File: src/rtl/guitar_pkg.sv
// Shared types and widths for the per-lane note hit judge.
package guitar_pkg;

    typedef enum logic [1:0] {
        IDLE   = 2'd0,
        ARMED  = 2'd1,
        JUDGED = 2'd2
    } judge_state_t;

    localparam int SCORE_W     = 16;
    localparam int STREAK_W    = 8;
    localparam int PERFECT_TOL = 4;

endpackage

File: src/rtl/note_hit_judge_rise_detect.sv
// Registered rising-edge detector with an optional 2-flop input synchroniser.
module rise_detect #(
    parameter bit SYNC_EN = 1'b1
) (
    input  logic Clk,
    input  logic Reset,
    input  logic sig,
    output logic rise
);

    logic level;
    logic prev_p2;

    generate
        if (SYNC_EN) begin : g_sync
            logic sync_p0;
            logic sync_p1;
            always_ff @(posedge Clk) begin
                if (Reset) begin
                    sync_p0 <= 1'b0;
                    sync_p1 <= 1'b0;
                end else begin
                    sync_p0 <= sig;
                    sync_p1 <= sync_p0;
                end
            end
            assign level = sync_p1;
        end else begin : g_bypass
            assign level = sig;
        end
    endgenerate

    // edge stage: rise is registered, so it trails level by one cycle
    always_ff @(posedge Clk) begin
        if (Reset) begin
            prev_p2 <= 1'b0;
            rise    <= 1'b0;
        end else begin
            prev_p2 <= level;
            rise    <= level & ~prev_p2;
        end
    end

endmodule

File: src/rtl/note_hit_judge.sv
// Per-lane hit/miss/ghost judge with saturating score and combo streak.
// Optional macro JUDGE_PERFECT_EN adds perfect_pulse and double points near zone centre.
module note_hit_judge
    import guitar_pkg::*;
#(
    parameter logic [9:0]  HIT_Y_MIN   = 10'd400,
    parameter logic [9:0]  HIT_Y_MAX   = 10'd440,
    parameter logic [15:0] POINTS      = 16'd10,
    parameter logic [7:0]  STREAK_STEP = 8'd8,
    parameter logic [2:0]  MULT_MAX    = 3'd4
) (
    input  logic                Clk,
    input  logic                Reset,
    input  logic                frame_clk,
    input  logic                key_pressed,
    input  logic [9:0]          note_y_pos,
    input  logic                note_active,
    output logic                hit_pulse,
    output logic                miss_pulse,
    output logic                ghost_pulse,
    output logic [SCORE_W-1:0]  score,
    output logic [STREAK_W-1:0] streak,
    output logic [1:0]          judge_state
`ifdef JUDGE_PERFECT_EN
    ,
    output logic                perfect_pulse
`endif
);

    function automatic logic [SCORE_W-1:0] sat_score(input logic [SCORE_W-1:0] acc,
                                                     input logic [SCORE_W:0]   inc);
        logic [SCORE_W:0] sum;
        sum = {1'b0, acc} + inc;
        return sum[SCORE_W] ? {SCORE_W{1'b1}} : sum[SCORE_W-1:0];
    endfunction

    function automatic logic [STREAK_W-1:0] sat_streak(input logic [STREAK_W-1:0] s);
        return (s == {STREAK_W{1'b1}}) ? s : s + 1'b1;
    endfunction

    judge_state_t        state, state_nxt;
    logic                key_rise, frame_rise, active_q;
    logic                hit_nxt, miss_nxt, ghost_nxt;
    logic [SCORE_W-1:0]  score_nxt;
    logic [STREAK_W-1:0] streak_nxt;
    logic                in_zone, active_fall;
    logic [STREAK_W-1:0] step_idx;
    logic [STREAK_W:0]   mult_raw;
    logic [2:0]          mult;
    logic [SCORE_W:0]    hit_pts, award;

    rise_detect #(.SYNC_EN(1'b1)) u_key_rise (
        .Clk(Clk), .Reset(Reset), .sig(key_pressed), .rise(key_rise)
    );

    rise_detect #(.SYNC_EN(1'b0)) u_frame_rise (
        .Clk(Clk), .Reset(Reset), .sig(frame_clk), .rise(frame_rise)
    );

    assign in_zone     = (note_y_pos >= HIT_Y_MIN) && (note_y_pos <= HIT_Y_MAX);
    assign active_fall = active_q & ~note_active;

    // multiplier uses the streak before this hit is counted
    assign step_idx = streak / STREAK_STEP;
    assign mult_raw = {1'b0, step_idx} + 9'd1;
    assign mult     = (mult_raw >= {6'd0, MULT_MAX}) ? MULT_MAX : mult_raw[2:0];
    assign hit_pts  = {1'b0, POINTS} * {14'd0, mult};

`ifdef JUDGE_PERFECT_EN
    localparam logic [10:0] Y_MID = ({1'b0, HIT_Y_MIN} + {1'b0, HIT_Y_MAX}) >> 1;
    logic perfect_zone, perfect_nxt;
    assign perfect_zone = ({1'b0, note_y_pos} >= Y_MID - 11'(PERFECT_TOL)) &&
                          ({1'b0, note_y_pos} <= Y_MID + 11'(PERFECT_TOL));
    assign award = perfect_zone ? {hit_pts[SCORE_W-1:0], 1'b0} : hit_pts;
`else
    assign award = hit_pts;
`endif

    always_comb begin
        state_nxt  = state;
        score_nxt  = score;
        streak_nxt = streak;
        hit_nxt    = 1'b0;
        miss_nxt   = 1'b0;
        ghost_nxt  = 1'b0;
`ifdef JUDGE_PERFECT_EN
        perfect_nxt = 1'b0;
`endif
        case (state)
            IDLE: begin
                // a note already inside the zone is never armed
                if (note_active && (note_y_pos < HIT_Y_MIN)) state_nxt = ARMED;
                if (key_rise) ghost_nxt = 1'b1;
            end
            ARMED: begin
                if (key_rise && in_zone) begin
                    hit_nxt    = 1'b1;
                    score_nxt  = sat_score(score, award);
                    streak_nxt = sat_streak(streak);
                    state_nxt  = JUDGED;
`ifdef JUDGE_PERFECT_EN
                    perfect_nxt = perfect_zone;
`endif
                end else begin
                    if (key_rise) begin
                        ghost_nxt  = 1'b1;
                        streak_nxt = '0;
                    end
                    if ((frame_rise && (note_y_pos > HIT_Y_MAX)) || active_fall) begin
                        miss_nxt   = 1'b1;
                        streak_nxt = '0;
                        state_nxt  = JUDGED;
                    end
                end
            end
            JUDGED: begin
                if (!note_active) state_nxt = IDLE;
                if (key_rise) ghost_nxt = 1'b1;
            end
            default: state_nxt = IDLE;
        endcase
    end

    always_ff @(posedge Clk) begin
        if (Reset) begin
            state       <= IDLE;
            score       <= '0;
            streak      <= '0;
            hit_pulse   <= 1'b0;
            miss_pulse  <= 1'b0;
            ghost_pulse <= 1'b0;
            active_q    <= 1'b0;
`ifdef JUDGE_PERFECT_EN
            perfect_pulse <= 1'b0;
`endif
        end else begin
            state       <= state_nxt;
            score       <= score_nxt;
            streak      <= streak_nxt;
            hit_pulse   <= hit_nxt;
            miss_pulse  <= miss_nxt;
            ghost_pulse <= ghost_nxt;
            active_q    <= note_active;
`ifdef JUDGE_PERFECT_EN
            perfect_pulse <= perfect_nxt;
`endif
        end
    end

    assign judge_state = state;

endmodule

File: config.mk
export PLATFORM = ihp-sg13g2
export DESIGN_NAME = note_hit_judge
export DESIGN_NICKNAME = d
export VERILOG_FILES = /design/src/rtl/guitar_pkg.sv /design/src/rtl/note_hit_judge_rise_detect.sv /design/src/rtl/note_hit_judge.sv
export SDC_FILE = /design/constraint.sdc
export NUM_CORES = 1
export LEC_CHECK = 0
export BUFFER_PORTS_ARGS = -buffer_cell sg13g2_buf_2
export CAP_MARGIN = 5
export CORE_MARGIN = 24
export CORE_UTILIZATION = 56
export CTS_BUF_LIST = sg13g2_buf_8 sg13g2_buf_16
export CTS_CLUSTER_DIAMETER = 50
export DETAILED_ROUTE_END_ITERATION = 6
export GPL_ROUTABILITY_DRIVEN = 0
export PLACE_DENSITY = 0.82
export SETUP_SLACK_MARGIN = 0.05
export SKIP_CTS_REPAIR_TIMING = 1
export SLEW_MARGIN = 20
export SYNTH_ARGS = -nofsm -noshare
export SYNTH_HDL_FRONTEND = slang
export SYNTH_SLANG_ARGS = --single-unit
File: constraint.sdc
create_clock -name Clk -period 1.8 [get_ports Clk]
set_input_delay 0.18 -clock Clk [delete_from_list [all_inputs] [get_ports Clk]]
set_output_delay 0.18 -clock Clk [all_outputs]
set_load 0.02 [all_outputs]
==> metrics, run 1 <==
Non-Filler Instances=between 300 and 400; vias in the first global route=approximately 2,000; Slew HR=about 84%; RSZ-0062 raised after global routing=no; Syn-to-layout area delta=23.39%; worst-margin pin slew=between 0.4 and 0.5 ns; Pleak=134.5 nW; Synth warnings=1; register area share after synthesis=a little under half; final worst setup slack=about 0.26 ns; Yosys top cell by area=dfrbpq_1; synthesized flop and latch total=36; CTS tree=built; setup violators final=0; MaxCap Viol Count=0; overall routing resource usage=about 6.3%; Clock transition at path regs=0.03 ns; hold crit path type=primary input to register; grt ovf=0; CTS H-tree depth=3; Synth area leaders=dfrbpq_1, a21oi_1, a221oi_1; core area=6554 um2; Die Y=between 100 and 150 um; IO Port Bufs=43; Initial Util=~58%; Max Slew Vio Count=0; Tcrit/Tclk final=85.57%; critical path class=register to register; Hold Vio Cnt, Final=0; CP endpoint kind=register; first-pass GRT wire length=between 10,000 and 15,000 um; setup tns final=0 ns; maximum vdd drop=about 3.6 mV; clock tree sinks=36; Clock Tree Buf Depth=2; Worst EP required=1.83 ns; Die Footprint=approximately 17,000 um2; placed cells=332; antenna cells=0; TritonRoute pass-1 iters=4; I/O pins=44; PD cells=roughly 370 nW/um2; Cells after Synth=249; Post-Syn Area=about 3800 um2; nets@finish=roughly 360; max-fanout violation count=0; initial antenna violation count=0; Distinct cells, synth=29; reg2reg setup slack=~0.26 ns; clock root buffer=buf_8; vias per inst=about 5.8; outcome=complete, no violations; filler instances=336; CP Launch Type=register; wire per inst=22.17 um; DRT Wirelength=around 7600 um; DP HPWL=roughly 6000 um; largest net degree at the start of global routing=9; pre-CTS setup slack=0.1947 ns; DRC Markers=0; Die X=between 100 and 150 um; critical path fanouts, max=8; crit path time final=roughly 1.5 ns; fmax=649.2 MHz; n_taps=0; clk_skew=approximately 0.0026 ns; crit path DAT=around 1.6 ns; cell row count=21; Via Count=between 2,000 and 2,500; syn avg cell area=about 15 um2; layout cell share with drive strength beyond 1=approximately 16%; CTS buffer count=9; DRT antenna net count=0; ys flop type=dfrbpq_1; share of the synthesized area in the top cell type=around 46%; DR iter-0 viols=between 100 and 150; worst-skew pair later-pin latency=0.17 ns
cell families after synthesis:
family	count (synthesis)	share of synthesized area [%]
flip-flops	36	46.11
other	1	0.1898
XOR/XNOR	3	1.139
AO/OA/AOI/OAI	59	16.93
multiplexers	3	1.423
AND/OR/NAND/NOR	117	28.61
buffers and inverters	30	5.598
area by class of cell:
class                   instances  area [um2]  share of cell area [%]
tie cells                      36       261.3                   5.536
multi-input cells             182        1847                   39.14
clock inverters                 4       21.77                  0.4614
flip-flops and latches         36        1764                   37.37
inverters                      18       97.98                   2.076
clock buffers                   9       212.3                   4.498
repair buffers                 60       515.3                   10.92
cell usage after synthesis, drive strengths merged, types with 2 or more instances:
library cell and n:
a22oi 4, and2 15, nor2b 14, a221oi 12, a21o 11, nor4 4
mux2 3, o21ai 10, dfrbpq 36, a21oi 22, buf 12, nand2b 4
or3 3, inv 18, xnor2 2, and3 5, nand3 18, and4 3
nand4 12, nor2 19, nand2 12, nor3 7
state kept, by name (all words and copies together) (netlist names):
| signal | cells |
|---|---|
| score | 16 |
| streak | 8 |
| judge_state | 2 |
| active_q | 1 |
| ghost_pulse | 1 |
| hit_pulse | 1 |
| miss_pulse | 1 |
| u_frame_rise.prev_p2 | 1 |
| u_frame_rise.rise | 1 |
| u_key_rise.g_sync.sync_p0 | 1 |
| u_key_rise.g_sync.sync_p1 | 1 |
| u_key_rise.prev_p2 | 1 |
| u_key_rise.rise | 1 |
placed cells by master, fill, tap and decap left out:
master | netlist | layout
nor3_1 | 6 | 5
nor2_2 | 1 | 1
tiehi | 1 | 36
or3_1 | 3 | 3
mux2_1 | 3 | 3
and2_1 | 15 | 15
nand4_1 | 12 | 12
nand2_1 | 12 | 12
nor3_2 | 1 | 2
o21ai_1 | 10 | 10
nand2b_1 | 4 | 4
buf_8 | 0 | 9
nor2_1 | 18 | 18
buf_2 | 4 | 44
nor4_1 | 4 | 4
dfrbpq_1 | 36 | 36
xor2_1 | 1 | 1
buf_1 | 5 | 16
a21o_1 | 11 | 11
inv_1 | 18 | 22
nand3b_1 | 1 | 1
a22oi_1 | 4 | 4
xnor2_1 | 2 | 2
a21oi_1 | 22 | 22
a221oi_1 | 12 | 12
nor2b_1 | 14 | 14
and3_1 | 5 | 5
and4_1 | 3 | 3
nand3_1 | 18 | 18
through the flow:
stage / utilization, % / instance area, um2 / hold WS [ns] / total power [mW]
2_1_floorplan: - / 4079 / 0.2144 / 1.145
3_3_place_gp: 68.33 / 4478 / 0.2166 / 1.166
3_5_place_dp: 68.33 / 4478 / 0.2273 / 1.168
4_1_cts: 71.90 / 4712 / 0.1514 / 1.770
5_1_grt: 72.01 / 4719 / 0.1495 / 1.811
6_report: 72.01 / 4719 / 0.1653 / 1.759
per-layer routing:
metal | wire (um) | GRT usage, %
Metal2 | 4369 | 16.98
Metal3 | 2980 | 8.983
Metal4 | 298 | 0
Metal5 | 0 | 0
report_power, final:
part | switching, mW | internal [mW] | total, mW
Sequential | 0.00354 | 1.09 | 1.10
Clock | 0.226 | 0.373 | 0.599
Combinational | 0.0377 | 0.0236 | 0.0614
path summary, 6_finish.rpt:
kind / startpoint / endpoint / depth (start not counted)
worst max-delay path: streak[5]$_SDFFE_PP0P_ / score[9]$_SDFFE_PP0P_ / 7
worst min-delay path: Reset / u_key_rise.g_sync.sync_p1$_SDFF_PP0_ / 2
worst max register to register: streak[5]$_SDFFE_PP0P_ / score[9]$_SDFFE_PP0P_ / 7
worst min register to register: u_frame_rise.prev_p2$_SDFF_PP0_ / u_frame_rise.rise$_SDFF_PP0_ / 1
worst max-delay path: stages (launching register included):
cell and delay, ns:
dfrbpq_1 0.21, or3_1 0.20, nor4_1 0.16, or3_1 0.15
a21o_1 0.17, buf_1 0.19, nand4_1 0.15, a221oi_1 0.16
Power figures use the tool's default switching activity.
==> run 2, diff against run 1 <==
--- a/config.mk
+++ b/config.mk
@@ -19,4 +19,5 @@
 export SLEW_MARGIN = 20
 export SYNTH_ARGS = -nofsm -noshare
 export SYNTH_HDL_FRONTEND = slang
+export SYNTH_HIERARCHICAL = 1
 export SYNTH_SLANG_ARGS = --single-unit
==> run 2 against run 1 <==
  * Worst hold slack got worse by 0.0024 ns
  * Sequential share of layout area fell by 0.10 points
  * Power fell by 0.28%
  * Wire length rose by 2.2%
  * Die area rose by 0.36%
  * Register-to-register slack got worse by 0.08 ns
  * Critical path depth rose by 3
  * Sequential power barely moved
  * Combinational power rose by 3%
  * Largest power group unchanged
  * First-iteration DRC count rose by 23%
  * Flip-flop and latch count did not move
==> metrics, run 2 <==
largest net degree at the start of global routing=9 (unchanged); setup tns final=0 ns (unchanged); Cells after Synth=248 (-0.40%); vias per inst=5.924 (+1.5%); final design utilization=72.20% (+0.19 points); PD cells=370.6 nW/um2 (-0.55%); Simple-Gate Fraction of Synth Area=32.22% (+3.6 points); crit path time final=1.616 ns (+0.07584 ns); Yosys top cell by area=dfrbpq_1; Die Y=130.9 um (+0.18%); clk_skew=0.004000 ns (+0.001365 ns); worst-skew pair later-pin latency=0.17 ns (about the same); RSZ-0062 raised after global routing=no; worst-margin pin slew=0.3904 ns (-0.02048 ns); synthesized flop and latch total=36 (unchanged); most frequent cells in the layout=buf_2, dfrbpq_1, tiehi; Slew HR=84.43% (+0.82 points); grt ovf=0 (unchanged); Distinct cells, synth=35 (+21%); Initial Util=58.69% (+0.33 points); maximum vdd drop=4.017 mV (+13%); Die Footprint=17,130 um2 (+0.36%); WL Metal2=4704 um (+7.7%); most frequent cells after synthesis=dfrbpq_1, nor2_1, a21oi_1; Metal3 WL=2925 um (-1.8%); I/O pins=44 (unchanged); xor-xnor portion of the synthesized cell area=3.019% (+1.9 points); hold crit path type=primary input to register; Post-Syn Area=3847 um2 (+0.57%); first-pass GRT wire length=12,480 um (+0.99%); Synth warnings=5 (+4); initial antenna violation count=0 (unchanged); CTS tree=built; Syn-to-layout area delta=23.02%; Metal4 WL=181 um (-39%); register area share after synthesis=45.85% (-0.26 points); share of the synthesized area in the top cell type=45.85% (-0.26 points); Pleak=133.9 nW (-0.48%); clock root buffer=buf_8; sequential cell area=1764 um2 (unchanged); Worst EP required=1.85 ns (+0.02 ns); syn avg cell area=15.51 um2 (+0.97%); Max Used Layer=Metal5; CP Launch Type=register; setup violators final=0 (unchanged); most numerous cell in the Yosys netlist=dfrbpq_1; crit path DAT=1.67 ns (+0.10 ns); Max Slew Vio Count=0 (unchanged); core area=6554 um2 (unchanged); IO Port Bufs=43 (unchanged); critical path fanouts, max=8 (unchanged); Biggest register=score; MaxCap Viol Count=0 (unchanged); Via Count=2,020 (+0.30%); overall routing resource usage=6.388% (+0.14 points); antenna cells=0 (unchanged); fmax=618.8 MHz (-4.7%); Hold Vio Cnt, Final=0 (unchanged); vias in the first global route=1,915 (-5.9%); cell row count=21 (unchanged); DRC Markers=0 (unchanged); proportion of synthesized area in mux cells=0.4717% (-0.95 points); DRT Wirelength=7814 um (+2.2%); Die X=130.9 um (+0.18%); Tcrit/Tclk final=89.78% (+4.2 points); nets@finish=354 (-1.1%); CTS buffer count=9 (unchanged); multi-input logic area=1905 um2 (+3.1%); largest family of logic cells by synthesized area=simple AND/OR/NAND/NOR gates; critical path class=register to register; CTS H-tree depth=3 (unchanged); filler instances=333 (-0.89%); n_taps=0 (unchanged); commonest non-fill, non-tap cell in the layout=buf_2; ys flop type=dfrbpq_1; post-synthesis compound-gate area fraction=13.82% (-3.1 points); TritonRoute pass-1 iters=4 (unchanged); layout cell share with drive strength beyond 1=18.48% (+2.2 points); max-fanout violation count=0 (unchanged); CP endpoint kind=register; Synth area leaders=dfrbpq_1, a21oi_1, nor2_1; flip-flop count of the largest register after layout=16 (unchanged); DR iter-0 viols=174 (+23%); wire per inst=22.91 um (+3.4%); outcome=complete, no violations; clock tree sinks=36 (unchanged); DP HPWL=6008 um (+0.15%); DRT antenna net count=0 (unchanged); Clock Tree Buf Depth=2 (unchanged); Clock transition at path regs=0.03 ns (about the same)
[run 2: cell count changes after synthesis, moves of 5 or more]
cell	delta
a21o_1	-8
inv_1	-10
nand4_1	-8
nor3_1	+6
xor2_1	+5
[run 2: stage by stage]
step                instances  power, mW  hold slack [ns]  cell area, um2  worst slack (ns)
finish                    341      1.754           0.1628            4732            0.1839
global placement          327      1.168           0.2207            4474            0.1618
global route              341      1.806           0.1463            4732           0.06046
CTS                       340      1.763           0.1561            4708            0.1673
detailed placement        327      1.169           0.2225            4474            0.1267
floorplan                 281      1.146           0.2144            4086            0.2994
[run 2: logic make-up after synthesis]
kind of cell,after synthesis
xor gates and xnor gates,8
AOI/OAI and AO/OA,51
muxes,1
and+or+nand+nor,129
DFF,36
other,3
buffers and inverters,20
[run 2: metal layers]
layer | global-route usage (%) | up-vias
Metal5 | 0 | -
Metal4 | 0 | 2
Metal3 | 8.362 | 46
Metal2 | 18.42 | 912
Metal1 | - | 1060
[run 2: critical path: stages (launching register included)]
cell      delay [ns]
dfrbpq_1        0.22
buf_1           0.17
buf_1           0.17
a21oi_1         0.09
o21ai_1         0.12
a22oi_1         0.11
buf_8           0.11
nor2b_2         0.08
buf_1           0.18
and4_1          0.21
nor3_1          0.05
[run 2: power breakdown]
group / total (mW) / internal (mW) / switching [mW]
logic: 0.0631 / 0.0242 / 0.0388
clock network: 0.592 / 0.373 / 0.219
registers: 1.10 / 1.10 / 0.00361
total: 1.75 / 1.49 / 0.262
[run 2: path summary, 6_finish.rpt]
kind                                               startpoint                              endpoint  slack, ns  cells after the start
worst max-delay path                   streak[4]$_SDFFE_PP0P_                 score[8]$_SDFFE_PP0P_       0.18                     10
worst min-delay path                              key_pressed  u_key_rise/g_sync.sync_p0$_SDFF_PP0_       0.16                      2
worst max register to register         streak[4]$_SDFFE_PP0P_                 score[8]$_SDFFE_PP0P_       0.18                     10
worst min register to register  u_key_rise/prev_p2$_SDFF_PP0_            u_key_rise/rise$_SDFF_PP0_       0.23                      1
[run 2: final cells by class]
type | count | area share (%)
timing repair buffer | 59 | 11.08
inverter | 8 | 0.9202
clock inverter | 4 | 0.4601
clock buffer | 9 | 4.486
sequential | 36 | 37.27
multi-input combinational | 189 | 40.26
tie | 36 | 5.521
==> run 3, diff against run 2 <==
--- a/config.mk
+++ b/config.mk
@@ -14,8 +14,8 @@
 export DETAILED_ROUTE_END_ITERATION = 6
 export GPL_ROUTABILITY_DRIVEN = 0
 export PLACE_DENSITY = 0.82
+export RECOVER_POWER = 100
 export SETUP_SLACK_MARGIN = 0.05
-export SKIP_CTS_REPAIR_TIMING = 1
 export SLEW_MARGIN = 20
 export SYNTH_ARGS = -nofsm -noshare
 export SYNTH_HDL_FRONTEND = slang
==> run 3 against run 2 <==
  * First-iteration DRC count increased by 10%
  * Power decreased by 0.20%
  * Clock skew decreased by 0.00064 ns
  * Critical path type unchanged
==> metrics, run 3 (synthesized netlist as in run 2, its figures left out) <==
WL Metal2=4633 um (-1.5%); antenna cells=0 (unchanged); overall routing resource usage=6.388% (unchanged); logic gate share of total power=3.4% (-0.2 points); sequential cell area=1764 um2 (unchanged); commonest non-fill, non-tap cell in the layout=buf_1; largest net degree at the start of global routing=9 (unchanged); outcome=complete, no violations; WHS=0.1634 ns (+0.0006440 ns); CTS H-tree depth=3 (unchanged); Die X=130.9 um (unchanged); Flop pwr share=62.8% (+0.2 points); CTS buffer count=9 (unchanged); Initial Util=58.69% (unchanged); net switching power=0.2600 mW (-0.63%); clock root buffer=buf_8; CP startpoint=streak[4]$_SDFFE_PP0P_; Metal4 WL=209 um (+15%); CP endpoint kind=register; worst-margin pin slew=0.3914 ns (+0.0009475 ns); MaxCap Viol Count=0 (unchanged); clock tree sinks=36 (unchanged); crit path time final=1.614 ns (-0.002471 ns); I/O pins=44 (unchanged); Syn-to-layout area delta=21.18%; worst-skew pair later-pin latency=0.17 ns (about the same); core area=6554 um2 (unchanged); hold path startpoint=key_pressed; multi-input logic area=1891 um2 (-0.76%); fmax=619.7 MHz (+0.15%); vias per inst=5.979 (+0.94%); maximum vdd drop=3.503 mV (-13%); Biggest register=score; Tcrit/Tclk final=89.65% (-0.14 points); Metal3 WL=2966 um (+1.4%); initial antenna violation count=0 (unchanged); Pleak=134.5 nW (+0.45%); grt ovf=0 (unchanged); Clock transition at path regs=0.03 ns (about the same); critical path class=register to register; Worst R2R Start=streak[4]$_SDFFE_PP0P_; PD cells=375.5 nW/um2 (+1.3%); CTS tree=built; first-pass GRT wire length=12,480 um (unchanged); Pwr Total=1.750 mW (-0.20%); CP Launch Type=register; most frequent cells in the layout=buf_1, dfrbpq_1, tiehi; Slew HR=84.39% (about the same); critical path fanouts, max=8 (unchanged); cts hold-fix bufs=0; reg2reg setup slack=0.19 ns (about the same); RSZ-0062 raised after global routing=no; DR iter-0 viols=192 (+10%); max-fanout violation count=0 (unchanged); Die Footprint=17,130 um2 (unchanged); setup violators final=0 (unchanged); IO Port Bufs=43 (unchanged); clk_skew=0.003357 ns (-0.0006429 ns); DRT antenna net count=0 (unchanged); DRC Markers=0 (unchanged); wire per inst=22.90 um (about the same); DRT Wirelength=7808 um (about the same); crit path DAT=1.66 ns (about the same); Via Count=2,039 (+0.94%); nets@finish=354 (unchanged); filler instances=347 (+4.2%); layout cell share with drive strength beyond 1=8.504% (-10 points); hold crit path type=primary input to register; TritonRoute pass-1 iters=4 (unchanged); flip-flop count of the largest register after layout=16 (unchanged); Max Slew Vio Count=0 (unchanged); cell row count=21 (unchanged); Hold Vio Cnt, Final=0 (unchanged); Pint=1.490 mW (-0.13%); Die Y=130.9 um (unchanged); Clk network pwr share=33.8% (about the same); Clock Tree Buf Depth=2 (unchanged); n_taps=0 (unchanged); DP HPWL=6008 um (unchanged); vias in the first global route=1,915 (unchanged); switching share of power=14.86% (-0.064 points); Worst EP required=1.85 ns (about the same); setup tns final=0 ns (unchanged)
==> run 3: cell types whose count changed in the layout (fill, tap and decap cells not counted) <==
cell | before | now
nor3_1 | 12 | 13
nor2b_2 | 3 | 1
nor3_2 | 2 | 1
buf_2 | 44 | 13
buf_1 | 14 | 45
nor2b_1 | 13 | 15
==> run 3: path summary, 6_finish.rpt <==
| kind | cells after the start | end |
|---|---|---|
| min | 2 | u_key_rise/g_sync.sync_p0$_SDFF_PP0_ |
| max reg2reg | 10 | score[8]$_SDFFE_PP0P_ |
| max | 10 | score[8]$_SDFFE_PP0P_ |
| min reg2reg | 1 | u_key_rise/rise$_SDFF_PP0_ |
==> run 3: power by group through the flow <==
stage / sequential [mW] / combinational (mW) / clock, mW
2_1_floorplan: 1.11 / 0.0372 / 0
3_5_place_dp: 1.11 / 0.0612 / 0
3_3_place_gp: 1.11 / 0.0602 / 0
6_report: 1.10 / 0.0604 / 0.591
5_1_grt: 1.10 / 0.0682 / 0.637
4_1_cts: 1.10 / 0.0617 / 0.602
==> run 3: through the flow <==
step	util [%]	setup slack (ns)	instance area, um2	std cells
finish	71.12	0.1863	4661	341
global route	71.12	0.06287	4661	341
CTS	71.84	0.1673	4708	340
detailed placement	68.27	0.1267	4474	327
global placement	68.27	0.1618	4474	327
floorplan	-	0.2994	4086	281
==> run 3: layout make-up <==
cell class | count | area share, %
Inverter | 8 | 0.9342
Timing Repair Buffer | 59 | 10.04
Multi-Input combinational cell | 189 | 40.56
Sequential cell | 36 | 37.84
Tie cell | 36 | 5.605
Clock inverter | 4 | 0.4671
Clock buffer | 9 | 4.554
==> run 3: critical path: stages, from the launching register on <==
cell,delay (ns)
dfrbpq_1,0.22
buf_1,0.17
buf_1,0.16
a21oi_1,0.09
o21ai_1,0.12
a22oi_1,0.11
buf_8,0.11
nor2b_2,0.07
buf_1,0.18
and4_1,0.21
nor3_1,0.05
==> run 3: layer usage <==
layer	vias to the layer above	GRT usage, %	share of wire (%)
Metal5	-	0	0
Metal4	0	0	2.7
Metal3	50	8.362	38
Metal2	926	18.42	59
Metal1	1063	-	-
==> run 3: timing repair <==
action | in CTS | in global routing
hold endpoints to repair | 0 | 0
setup buffers | 0 | 1
setup endpoints to repair | 0 | 9
gates resized for setup | 0 | 0
